[src/rtl/rtc_bus_reader.sv]
// rtc_bus_reader: sweeps a fixed table of 11 RTC registers over the multiplexed
// AD bus and hands each value to the register bank with a one-cycle AoD low.
module rtc_bus_reader #(
  parameter int unsigned T_PHASE     = 4,
  parameter int unsigned REFRESH_GAP = 1000
) (
  input  logic       clk,
  input  logic       reset,
  input  logic       enable,
  input  logic [7:0] ad_in,
  output logic [7:0] ad_out,
  output logic       ad_oe,
  output logic       cs_n,
  output logic       rd_n,
  output logic       wr_n,
  output logic       rtc_ad,
  output logic [7:0] address,
  output logic [7:0] data_vga,
  output logic       AoD,
  output logic       busy,
  output logic       sweep_done
);

  typedef enum logic [2:0] {
    S_IDLE,
    S_ASETUP,
    S_AWRITE,
    S_AHOLD,
    S_DREAD,
    S_PUBLISH,
    S_RECOVER,
    S_WAIT
  } state_e;

  localparam logic [3:0]  LAST_IDX   = 4'd10;
  localparam logic [7:0]  PHASE_LAST = 8'(T_PHASE - 1);
  localparam int unsigned GAP_CYCLES = (REFRESH_GAP == 0) ? 1 : REFRESH_GAP;
  localparam logic [15:0] GAP_LAST   = 16'(GAP_CYCLES - 1);

  function automatic logic [7:0] reg_addr(input logic [3:0] idx);
    case (idx)
      4'd0:    reg_addr = 8'h21;
      4'd1:    reg_addr = 8'h22;
      4'd2:    reg_addr = 8'h23;
      4'd3:    reg_addr = 8'h24;
      4'd4:    reg_addr = 8'h25;
      4'd5:    reg_addr = 8'h26;
      4'd6:    reg_addr = 8'h27;
      4'd7:    reg_addr = 8'h28;
      4'd8:    reg_addr = 8'h41;
      4'd9:    reg_addr = 8'h42;
      default: reg_addr = 8'h43;
    endcase
  endfunction

  state_e      state_q, state_d;
  logic [7:0]  phase_q, phase_d;
  logic [15:0] gap_q, gap_d;
  logic [3:0]  idx_q, idx_d;
  logic [7:0]  address_q, address_d;
  logic [7:0]  data_q, data_d;
  logic        sweep_done_q, sweep_done_d;
  logic        phase_last;

  // NOTE: state registers use non-blocking assignments only; the synchronous
  // reset also clears address/data because they are directly visible outputs.
  always_ff @(posedge clk) begin
    if (reset) begin
      state_q      <= S_IDLE;
      phase_q      <= 8'd0;
      gap_q        <= 16'd0;
      idx_q        <= 4'd0;
      address_q    <= 8'h00;
      data_q       <= 8'h00;
      sweep_done_q <= 1'b0;
    end else begin
      state_q      <= state_d;
      phase_q      <= phase_d;
      gap_q        <= gap_d;
      idx_q        <= idx_d;
      address_q    <= address_d;
      data_q       <= data_d;
      sweep_done_q <= sweep_done_d;
    end
  end

  // NOTE: every signal written here gets a default first, so no path can
  // leave one unassigned and infer a latch.
  always_comb begin
    state_d      = state_q;
    phase_d      = 8'd0;
    gap_d        = 16'd0;
    idx_d        = idx_q;
    address_d    = address_q;
    data_d       = data_q;
    sweep_done_d = 1'b0;
    phase_last   = (phase_q == PHASE_LAST);

    case (state_q)
      S_IDLE: begin
        idx_d = 4'd0;
        if (enable) state_d = S_ASETUP;
      end
      S_ASETUP: begin
        if (phase_last) state_d = S_AWRITE;
        else            phase_d = phase_q + 8'd1;
      end
      S_AWRITE: begin
        if (phase_last) state_d = S_AHOLD;
        else            phase_d = phase_q + 8'd1;
      end
      S_AHOLD: begin
        if (phase_last) state_d = S_DREAD;
        else            phase_d = phase_q + 8'd1;
      end
      S_DREAD: begin
        if (phase_last) begin
          data_d  = ad_in;
          state_d = S_PUBLISH;
        end else begin
          phase_d = phase_q + 8'd1;
        end
      end
      S_PUBLISH: state_d = S_RECOVER;
      S_RECOVER: begin
        if (!phase_last) begin
          phase_d = phase_q + 8'd1;
        end else begin
          // enable is only honoured here and in WAIT so a read always completes
          sweep_done_d = (idx_q == LAST_IDX);
          if (!enable) begin
            idx_d   = 4'd0;
            state_d = S_IDLE;
          end else if (idx_q == LAST_IDX) begin
            idx_d   = 4'd0;
            state_d = S_WAIT;
          end else begin
            idx_d   = idx_q + 4'd1;
            state_d = S_ASETUP;
          end
        end
      end
      S_WAIT: begin
        if (!enable) begin
          idx_d   = 4'd0;
          state_d = S_IDLE;
        end else if (gap_q == GAP_LAST) begin
          state_d = S_ASETUP;
        end else begin
          gap_d = gap_q + 16'd1;
        end
      end
      default: state_d = S_IDLE;
    endcase

    if (state_d == S_ASETUP && state_q != S_ASETUP) address_d = reg_addr(idx_d);
  end

  always_comb begin
    ad_out = 8'h00;
    ad_oe  = 1'b0;
    cs_n   = 1'b1;
    rd_n   = 1'b1;
    wr_n   = 1'b1;
    rtc_ad = 1'b1;
    case (state_q)
      S_ASETUP, S_AHOLD: begin
        cs_n   = 1'b0;
        rtc_ad = 1'b0;
        ad_oe  = 1'b1;
        ad_out = address_q;
      end
      S_AWRITE: begin
        cs_n   = 1'b0;
        rtc_ad = 1'b0;
        ad_oe  = 1'b1;
        ad_out = address_q;
        wr_n   = 1'b0;
      end
      S_DREAD: begin
        cs_n = 1'b0;
        rd_n = 1'b0;
      end
      default: ;
    endcase
  end

  assign address    = address_q;
  assign data_vga   = data_q;
  assign AoD        = (state_q != S_PUBLISH);
  assign busy       = (state_q != S_IDLE);
  assign sweep_done = sweep_done_q;

endmodule
[config.mk]
export PLATFORM = asap7
export DESIGN_NAME = rtc_bus_reader
export DESIGN_NICKNAME = d
export VERILOG_FILES = /design/src/rtl/rtc_bus_reader.sv
export SDC_FILE = /design/constraint.sdc
export NUM_CORES = 1
export LEC_CHECK = 0
export ABC_AREA = 0
export BUFFER_PORTS_ARGS = -buffer_cell BUFx3_ASAP7_75t_R
export CAP_MARGIN = 10
export CORE_ASPECT_RATIO = 0.6
export CORE_MARGIN = 3
export CORE_UTILIZATION = 30
export CORNER = WC
export DETAILED_ROUTE_END_ITERATION = 7
export HOLD_SLACK_MARGIN = 2.0
export PLACE_DENSITY = 0.53
export SYNTH_ARGS = -nofsm -noshare
export SYNTH_HDL_FRONTEND = slang
export SYNTH_SLANG_ARGS = --single-unit
[constraint.sdc]
# times in ps, capacitances in fF
create_clock -name clk -period 650 [get_ports clk]
set_input_delay 130 -clock clk [delete_from_list [all_inputs] [get_ports clk]]
set_output_delay 130 -clock clk [all_outputs]
set_load 3 [all_outputs]
==> run summary, run 1 <==
Outcome
• result of the run: completed

Timing
• Total Neg Setup Slack: 0 ps
• final slew viol count: 0
• final setup violation count: 0
• number of hold violations in the final report: 0
• Max-slew headroom: 43.6%
• Max Clk Rate: 1710 MHz
• RSZ-0062 raised after global routing: false
• period utilization: 89.7%
• time the worst path needs with I/O delays and setup: 583 ps
• setup ws final: 66.6 ps
• actual slew at the worst max-slew pin: 181 ps
• hold slack final: 72.2 ps
• Clock Skew: 5.35 ps

Global route
• wire length of the first global-routing pass: 1.18 mm
• largest net degree at the start of global routing: 20
• Tot GR Track Use: 3.17%
• final global-route overflow total: 0
• number of global-route vias before repair: 2,177

Synthesis
• unique cell type count in the Yosys netlist: 37
• share of the synthesized area in the top cell type: 38.1%
• total number of yosys warnings: 1
• post-synthesis cell area: 35.2 um^2
• prevailing post-synth register cell: DFFHQNx1_ASAP7_75t_R
• Synth area leader: DFFHQNx1_ASAP7_75t_R
• flip-flop and latch count after synthesis: 46
• count of mapped cells out of synthesis: 279
• cells taking the most area after synthesis: DFFHQNx1_ASAP7_75t_R, AND3x1_ASAP7_75t_R, NAND2x1_ASAP7_75t_R
• Avg Synthesized Cell Area: 0.126 um^2
• share of flip-flops with an asynchronous set or reset after synthesis: 0%
• sequential fraction of the synthesis area: 38.1%

Floorplanning
• Die Outline Area: 288 um^2
• core outline area: 113 um^2
• Starting Density: 31.2%
• # IOs: 43
• # rows: 30
• Die X-Extent: 20.0 um
• Chip Height: 14.4 um

Min path
• beginning of the worst hold path: reset
• worst hold path class: in2reg
• worst-case hold path end point: address[3]$_SDFFE_PP0P_
• Hold Path Depth: 2

Clock network
• CTS max path bufs: 2
• total CTS buffers: 5
• Clock Latency Late Sink: 84 ps
• TritonCTS clock tree: done
• CTS root buffer: BUFx4_ASAP7_75t_R
• CTS Hold Buffers Added: 0
• count of buffers added by post-CTS timing repair for setup: 0
• number of levels the H-tree was split into: 2
• CTS Sinks: 46
• post_cts resized: 0
• clock transition time at the flip-flop clock pins of the worst setup and hold paths: 42 ps

Cells and area
• diodes inserted: 0
• utilization after layout: 35.6%
• total of fill cells in the finished design: 549
• Post-layout nets: 316
• post-synthesis to final-layout area growth: 14.0%
• fraction of layout cells with a size suffix above 1: 34.6%

Setup path
• Register-to-Register Path Depth: 6
• biggest cell delay along the critical path: 138 ps
• CP Launch Point: state_q[0]$_SDFF_PP0_
• category of the worst setup path launch point: flip-flop
• cell-by-cell trace of the critical path: NAND2x1 > OR2x2 > AND2x2 > BUFx3
• data arrival time of the worst path: 453 ps
• slowest cell on the critical path: DFFHQNx1_ASAP7_75t_R
• RR Startpoint: gap_q[7]$_SDFF_PP0_
• required time worst endpoint: 520 ps
• reg-to-reg endpoint: address[3]$_SDFFE_PP0P_
• largest fanout on the critical path: 12
• slack of the worst reg-to-reg path: 136 ps
• class of the most critical setup path: reg2out
• crit path capture type: primary output

Drt
• remaining antenna violation count after routing: 0
• via count: 2,432
• DRT iter0 DRCs: 41
• wire length on M2: 396 um
• post-detailed-route wirelength per cell: 2.06 um
• overall routed net length: 754 um
• remaining routing DRC violations: 0
• amount of wire on M4 after detailed routing: 97 um
• DR pass1 iterations: 4
• average via count per standard cell: 6.64
• DR WL M3: 230 um

Placement
• final weighted congestion of routability-driven global placement: 0.544
• DP Worst Slack: 142 ps
• post-detail-place hpwl: 589 um
• number of port buffers: 38

Power and ir drop
• leakage: 0.548 uW
• power density relative to cell area: 3380 nW/um^2
• peak supply drop: 1.06 mV

Flow run
• number of max-cap violations: 0

[cells by family (layout without fill, tap and decap cells)]
group           after synthesis  in the layout  share of synthesized area (%)
other cells                   1              4                          0.124
flops                        46             46                           38.1
buf+inv                      51             75                           8.62
xor+xnor                      5              5                           2.28
simple gates                124            124                           32.6
compound gates               52             52                           18.3
[cell type report]
type,instances,area [um^2],share of cell area [%]
tie cells,4,0.175,0.436
multi-input cells,181,18.7,46.6
well taps,60,1.75,4.36
clock buffers,7,1.39,3.45
flip-flops and latches,46,13.4,33.4
clock inverters,1,0.0729,0.182
repair buffers,39,3.40,8.47
inverters,28,1.22,3.05
[metrics by stage]
stage	std cells	cell area (um^2)	total power [uW]
finish	366	40.1	136
global route	366	40.1	140
CTS	366	40.1	137
detailed placement	358	38.7	80.1
global placement	358	38.7	80.2
floorplan	282	35.3	76.9
[per-layer routing]
layer  vias to the layer above  global-route usage, %  share of wire (%)
M1                        1003                      -                  -
M2                        1267                   8.68                 53
M3                         141                   3.70                 31
M4                          21                   2.39                 13
M5                           0                   1.02                3.8
M6                           0                      0                  0
M7                           -                      0                  0
[worst max path at each step]
stage | end | slack (ps) | cells past startpoint
final | cs_n | 67 | 4
after CTS | cs_n | 64 | 4
after global routing | cs_n | 47 | 4
after detailed placement | address[3]$_SDFFE_PP0P_ | 142 | 6
after global placement | address[3]$_SDFFE_PP0P_ | 142 | 6
after floorplan | address[3]$_SDFFE_PP0P_ | 163 | 6
[cells in the final DEF (no fill, tap or decap), drive strengths merged, types with 2 or more instances in the layout]
master and n:
BUF 46, XOR2 5, NOR2 7, OA21 11
DFFHQN 46, OA211 12, AO31 2, NAND3 2
AOI211 2, AO21 5, INV 29, AND3 32
AND4 7, OR3 14, AOI21 4, OR5 5
OR2 10, NAND2 29, OAI21 8, AND2 12
TIELO 4, OR4 5
[critical path: cells and delay by family (launching register included)]
kind                   cells  cell delay [ps]
buffers and inverters      1               33
DFF                        1              138
and+or+nand+nor            3              196
[synth_stat cells (all sizes together), types with 2 or more instances]
master and instances:
AND4 7, AO31 2, NAND2 29, INV 28, OR2 10, OA21 11
AND3 32, AND2 12, OAI21 8, AOI211 2, OR5 5, OR3 14
DFFHQN 46, AOI21 4, XOR2 5, NOR2 7, OA211 12, AO21 5
OR4 5, NAND3 2, BUF 23
[state kept, by name (all words and copies together) (netlist names)]
signal,cells
gap_q,16
state_q,3
data_vga,8
phase_q,8
sweep_done,1
idx_q,4
address,6
[power by group]
| part | switching (uW) | internal (uW) | total, uW | leakage [uW] |
|---|---|---|---|---|
| logic | 5.45 | 4.41 | 10.3 | 0.402 |
| clock network | 22.9 | 35.5 | 58.5 | 0.0291 |
| registers | 0.704 | 66.1 | 66.9 | 0.117 |
| total | 29.1 | 106 | 136 | 0.548 |
(Power assumes the default switching activity.)
==> inputs of run 2 (changes only) <==
- CORE_MARGIN: 3 -> default
==> run summary, run 2 (synthesized netlist as in run 1, its figures left out) <==
Global route
• number of global-route vias before repair: 2,252
• wire length of the first global-routing pass: 1.10 mm
• Tot GR Track Use: 5.14%
• final global-route overflow total: 0
• largest net degree at the start of global routing: 20

Clock network
• total CTS buffers: 5
• Clock Latency Late Sink: 84 ps
• TritonCTS clock tree: done
• CTS max path bufs: 2
• CTS Sinks: 46
• clock transition time at the flip-flop clock pins of the worst setup and hold paths: 41 ps
• number of levels the H-tree was split into: 2
• post_cts resized: 0
• CTS root buffer: BUFx4_ASAP7_75t_R
• CTS Hold Buffers Added: 0
• count of buffers added by post-CTS timing repair for setup: 0

Drt
• overall routed net length: 691 um
• DR pass1 iterations: 3
• remaining antenna violation count after routing: 0
• DR WL M3: 250 um
• wire length on M2: 351 um
• uppermost layer routed: M5
• remaining routing DRC violations: 0
• amount of wire on M4 after detailed routing: 75 um
• DRT iter0 DRCs: 43
• post-detailed-route wirelength per cell: 1.89 um
• average via count per standard cell: 6.71
• via count: 2,455

Cells and area
• Sequential Area: 13.4 um^2
• number of flip-flops under the largest register name: 16
• total of fill cells in the finished design: 505
• post-synthesis to final-layout area growth: 12.7%
• register containing the most flip-flops in the final layout: gap_q
• commonest non-fill, non-tap cell in the layout: DFFHQNx1_ASAP7_75t_R
• diodes inserted: 0
• area taken by multi-input logic gates: 18.7 um^2
• Post-layout nets: 316
• highest-count cells in the layout ignoring fill and taps: DFFHQNx1_ASAP7_75t_R, BUFx3_ASAP7_75t_R, AND3x1_ASAP7_75t_R
• fraction of layout cells with a size suffix above 1: 34.6%

Timing
• Total Neg Setup Slack: 0 ps
• final setup violation count: 0
• RSZ-0062 raised after global routing: false
• number of hold violations in the final report: 0
• time the worst path needs with I/O delays and setup: 585 ps
• Max Clk Rate: 1710 MHz
• Max-slew headroom: 41.6%
• Clock Skew: 5.19 ps
• actual slew at the worst max-slew pin: 187 ps
• final slew viol count: 0
• period utilization: 90.0%

Power and ir drop
• Clock Power Share: 36.1%
• power share of the sequential group: 55.5%
• overall power after layout: 121 uW
• peak supply drop: 1.03 mV
• logic gate share of total power: 8.4%
• leakage: 0.537 uW
• power density relative to cell area: 3040 nW/um^2
• switching power share of the total: 23.2%
• Internal: 92.1 uW
• net switching component of the power: 28.0 uW

Floorplanning
• Chip Height: 10.4 um
• # rows: 30
• # IOs: 43
• Starting Density: 31.2%
• Die Outline Area: 166 um^2
• core outline area: 113 um^2
• Die X-Extent: 16.0 um

Setup path
• cell-by-cell trace of the critical path: NAND2x1 > OR2x2 > AND2x2 > BUFx3
• category of the worst setup path launch point: flip-flop
• slowest cell on the critical path: DFFHQNx1_ASAP7_75t_R
• biggest cell delay along the critical path: 137 ps
• largest fanout on the critical path: 12
• crit path capture type: primary output
• class of the most critical setup path: reg2out
• required time worst endpoint: 520 ps
• data arrival time of the worst path: 455 ps

Outcome
• result of the run: completed

Min path
• worst hold path class: in2reg

Placement
• post-detail-place hpwl: 518 um
• final weighted congestion of routability-driven global placement: 0.540
• number of port buffers: 38

Flow run
• number of max-cap violations: 0

## run 2: changes by cell type in the layout (fill, tap and decap cells not counted)
cell                before  now
BUFx10_ASAP7_75t_R       0    2
BUFx24_ASAP7_75t_R       2    0
## run 2: power by group through the flow
stage | clock network (uW) | registers [uW] | logic, uW
after detailed placement | 0 | 69.8 | 10.2
after floorplan | 0 | 69.5 | 7.45
final | 43.5 | 67.0 | 10.2
after global placement | 0 | 69.8 | 10.3
after CTS | 44.3 | 66.9 | 10.2
after global routing | 46.5 | 67.0 | 10.7
## run 2: worst paths after layout
check                          start                      end  slack (ps)  cells after the start
min reg2reg  address[6]$_SDFFE_PP0P_  address[6]$_SDFFE_PP0P_          89                      1
min                            reset  address[3]$_SDFFE_PP0P_          73                      2
max            state_q[0]$_SDFF_PP0_                     cs_n          65                      4
max reg2reg      gap_q[0]$_SDFF_PP0_  address[3]$_SDFFE_PP0P_         141                      6
## run 2: per-layer routing
layer	track usage, %	up-vias
M3	7.35	130
M2	14.0	1303
M4	2.76	19
M6	0	0
M7	0	-
M5	1.32	0
M1	-	1003
## run 2: critical path, delay by kind of cell (launching register included)
kind,cells,cell delay [ps]
simple gates,3,199
buf+inv,1,33
flops,1,137
## run 2: metrics by stage
step                worst slack, ps  hold WS (ps)  cell area [um^2]  util [%]  instances
CTS                            63.1          70.7              39.7      35.1        366
global route                   44.6          69.4              39.7      35.1        366
floorplan                       163          82.5              35.3         -        282
global placement                151          86.4              38.7      34.3        358
finish                         65.1          73.0              39.7      35.1        366
detailed placement              145          88.6              38.7      34.3        358
## run 2: layout make-up
cell class | instances | share of cell area, %
Clock buffer | 7 | 2.32
Clock inverter | 1 | 0.184
Inverter | 28 | 3.09
Multi-Input combinational cell | 181 | 47.2
Sequential cell | 46 | 33.8
Tap cell | 60 | 4.41
Tie cell | 4 | 0.441
Timing Repair Buffer | 39 | 8.57
==> inputs of run 3 (changes only) <==
- GPL_TIMING_DRIVEN: default -> 0
- PLACE_DENSITY: 0.53 -> default
- PLACE_DENSITY_LB_ADDON: default -> 0.2
==> run summary, run 3 (synthesized netlist as in run 1, its figures left out) <==
Outcome
• result of the run: completed

Floorplanning
• core outline area: 113 um^2
• Die X-Extent: 16.0 um
• # rows: 30
• Chip Height: 10.4 um
• Starting Density: 31.2%
• # IOs: 43
• Die Outline Area: 166 um^2

Setup path
• slowest cell on the critical path: DFFHQNx1_ASAP7_75t_R
• biggest cell delay along the critical path: 80 ps
• largest fanout on the critical path: 10
• class of the most critical setup path: reg2out
• category of the worst setup path launch point: flip-flop
• cell-by-cell trace of the critical path: BUFx3 > NAND2x1 > OR2x2 > BUFx3 > AND2x2 > BUFx3
• cell family with most CP delay: simple AND/OR/NAND/NOR gates
• crit path buf inv count: 3
• crit path capture type: primary output
• data arrival time of the worst path: 427 ps
• required time worst endpoint: 520 ps
• most numerous cell on the critical path: BUFx3_ASAP7_75t_R

Drt
• DR pass1 iterations: 4
• via count: 2,569
• DRT iter0 DRCs: 38
• post-detailed-route wirelength per cell: 1.83 um
• remaining antenna violation count after routing: 0
• overall routed net length: 708 um
• average via count per standard cell: 6.64
• remaining routing DRC violations: 0

Clock network
• total CTS buffers: 5
• Clock Latency Late Sink: 84 ps
• clock transition time at the flip-flop clock pins of the worst setup and hold paths: 41 ps
• CTS max path bufs: 2
• count of buffers added by post-CTS timing repair for setup: 0
• CTS root buffer: BUFx4_ASAP7_75t_R
• TritonCTS clock tree: done
• CTS Sinks: 46
• number of levels the H-tree was split into: 2
• CTS Hold Buffers Added: 0
• post_cts resized: 0

Cells and area
• fin area: 41.2 um^2
• diodes inserted: 0
• Sequential Area: 13.4 um^2
• Post-layout nets: 337
• post-synthesis to final-layout area growth: 17.1%
• commonest non-fill, non-tap cell in the layout: DFFHQNx1_ASAP7_75t_R
• highest-count cells in the layout ignoring fill and taps: DFFHQNx1_ASAP7_75t_R, BUFx3_ASAP7_75t_R, AND3x1_ASAP7_75t_R
• register containing the most flip-flops in the final layout: gap_q
• number of flip-flops under the largest register name: 16
• total of fill cells in the finished design: 569
• fraction of layout cells with a size suffix above 1: 38.8%
• area taken by multi-input logic gates: 18.7 um^2

Placement
• final weighted congestion of routability-driven global placement: 0.533
• number of port buffers: 37
• DP Worst Slack: 139 ps
• post-detail-place hpwl: 532 um
• Placed Area: 40.3 um^2

Timing
• Max-slew headroom: 57.9%
• time the worst path needs with I/O delays and setup: 557 ps
• Max Clk Rate: 1800 MHz
• Clock Skew: 5.89 ps
• number of hold violations in the final report: 0
• period utilization: 85.7%
• Total Neg Setup Slack: 0 ps
• setup ws final: 93.0 ps
• final slew viol count: 0
• final setup violation count: 0
• actual slew at the worst max-slew pin: 135 ps
• RSZ-0062 raised after global routing: false

Global route
• Tot GR Track Use: 5.25%
• largest net degree at the start of global routing: 14
• final global-route overflow total: 0
• wire length of the first global-routing pass: 1.12 mm
• number of global-route vias before repair: 2,293

Min path
• worst hold path class: in2reg

Power and ir drop
• peak supply drop: 0.816 mV
• leakage: 0.580 uW
• power density relative to cell area: 2880 nW/um^2

Flow run
• number of max-cap violations: 0

-- run 3: worst reg2reg max path, stage delays in order, from the launching register on --
cell	delay [ps]
DFFHQNx1_ASAP7_75t_R	101
AND4x2_ASAP7_75t_R	75
NAND3x1_ASAP7_75t_R	53
OR5x1_ASAP7_75t_R	80
OA211x2_ASAP7_75t_R	60
BUFx6f_ASAP7_75t_R	34
OR5x1_ASAP7_75t_R	75
AOI21x1_ASAP7_75t_R	21
-- run 3: layout make-up --
| class | count | area share, % |
|---|---|---|
| timing repair buffer | 37 | 7.85 |
| tap | 60 | 4.24 |
| inverter | 28 | 2.97 |
| clock buffer | 8 | 2.19 |
| multi-input combinational | 181 | 45.4 |
| tie | 4 | 0.424 |
| sequential | 46 | 32.5 |
| buffer | 23 | 4.39 |
-- run 3: report_power, final --
| group | internal, uW | leakage [uW] | total (uW) | switching [uW] |
|---|---|---|---|---|
| Clock | 19.3 | 0.0153 | 40.9 | 21.6 |
| Sequential | 66.2 | 0.117 | 66.7 | 0.442 |
| Combinational | 4.84 | 0.448 | 11.1 | 5.85 |
| Total | 90.3 | 0.580 | 119 | 27.9 |
-- run 3: final timing paths --
path / startpoint / endpoint / slack (ps) / depth (start not counted)
max: state_q[1]$_SDFF_PP0_ / cs_n / 93 / 6
min: reset / address[3]$_SDFFE_PP0P_ / 85 / 2
max reg2reg: phase_q[3]$_SDFF_PP0_ / address[3]$_SDFFE_PP0P_ / 131 / 7
min reg2reg: address[6]$_SDFFE_PP0P_ / address[6]$_SDFFE_PP0P_ / 88 / 1
-- run 3: stage by stage --
stage               cells  util [%]  power (uW)  hold WS (ps)
global placement      379      35.7        80.7          86.2
floorplan             282         -        76.9          82.5
detailed placement    379      35.7        80.7          87.3
finish                387      36.5         119          85.2
CTS                   387      36.5         120          82.6
global route          387      36.5         122          82.6
-- run 3: layer usage --
metal / vias up / routed length (um) / global-route usage [%] / part of all wire (%)
M7: - / 0 / 0 / 0
M3: 148 / 252 / 7.48 / 36
M4: 23 / 72 / 2.71 / 10
M6: 0 / 0 / 0 / 0
M5: 0 / 15 / 1.39 / 2.1
M1: 1045 / - / - / -
M2: 1353 / 368 / 14.4 / 52
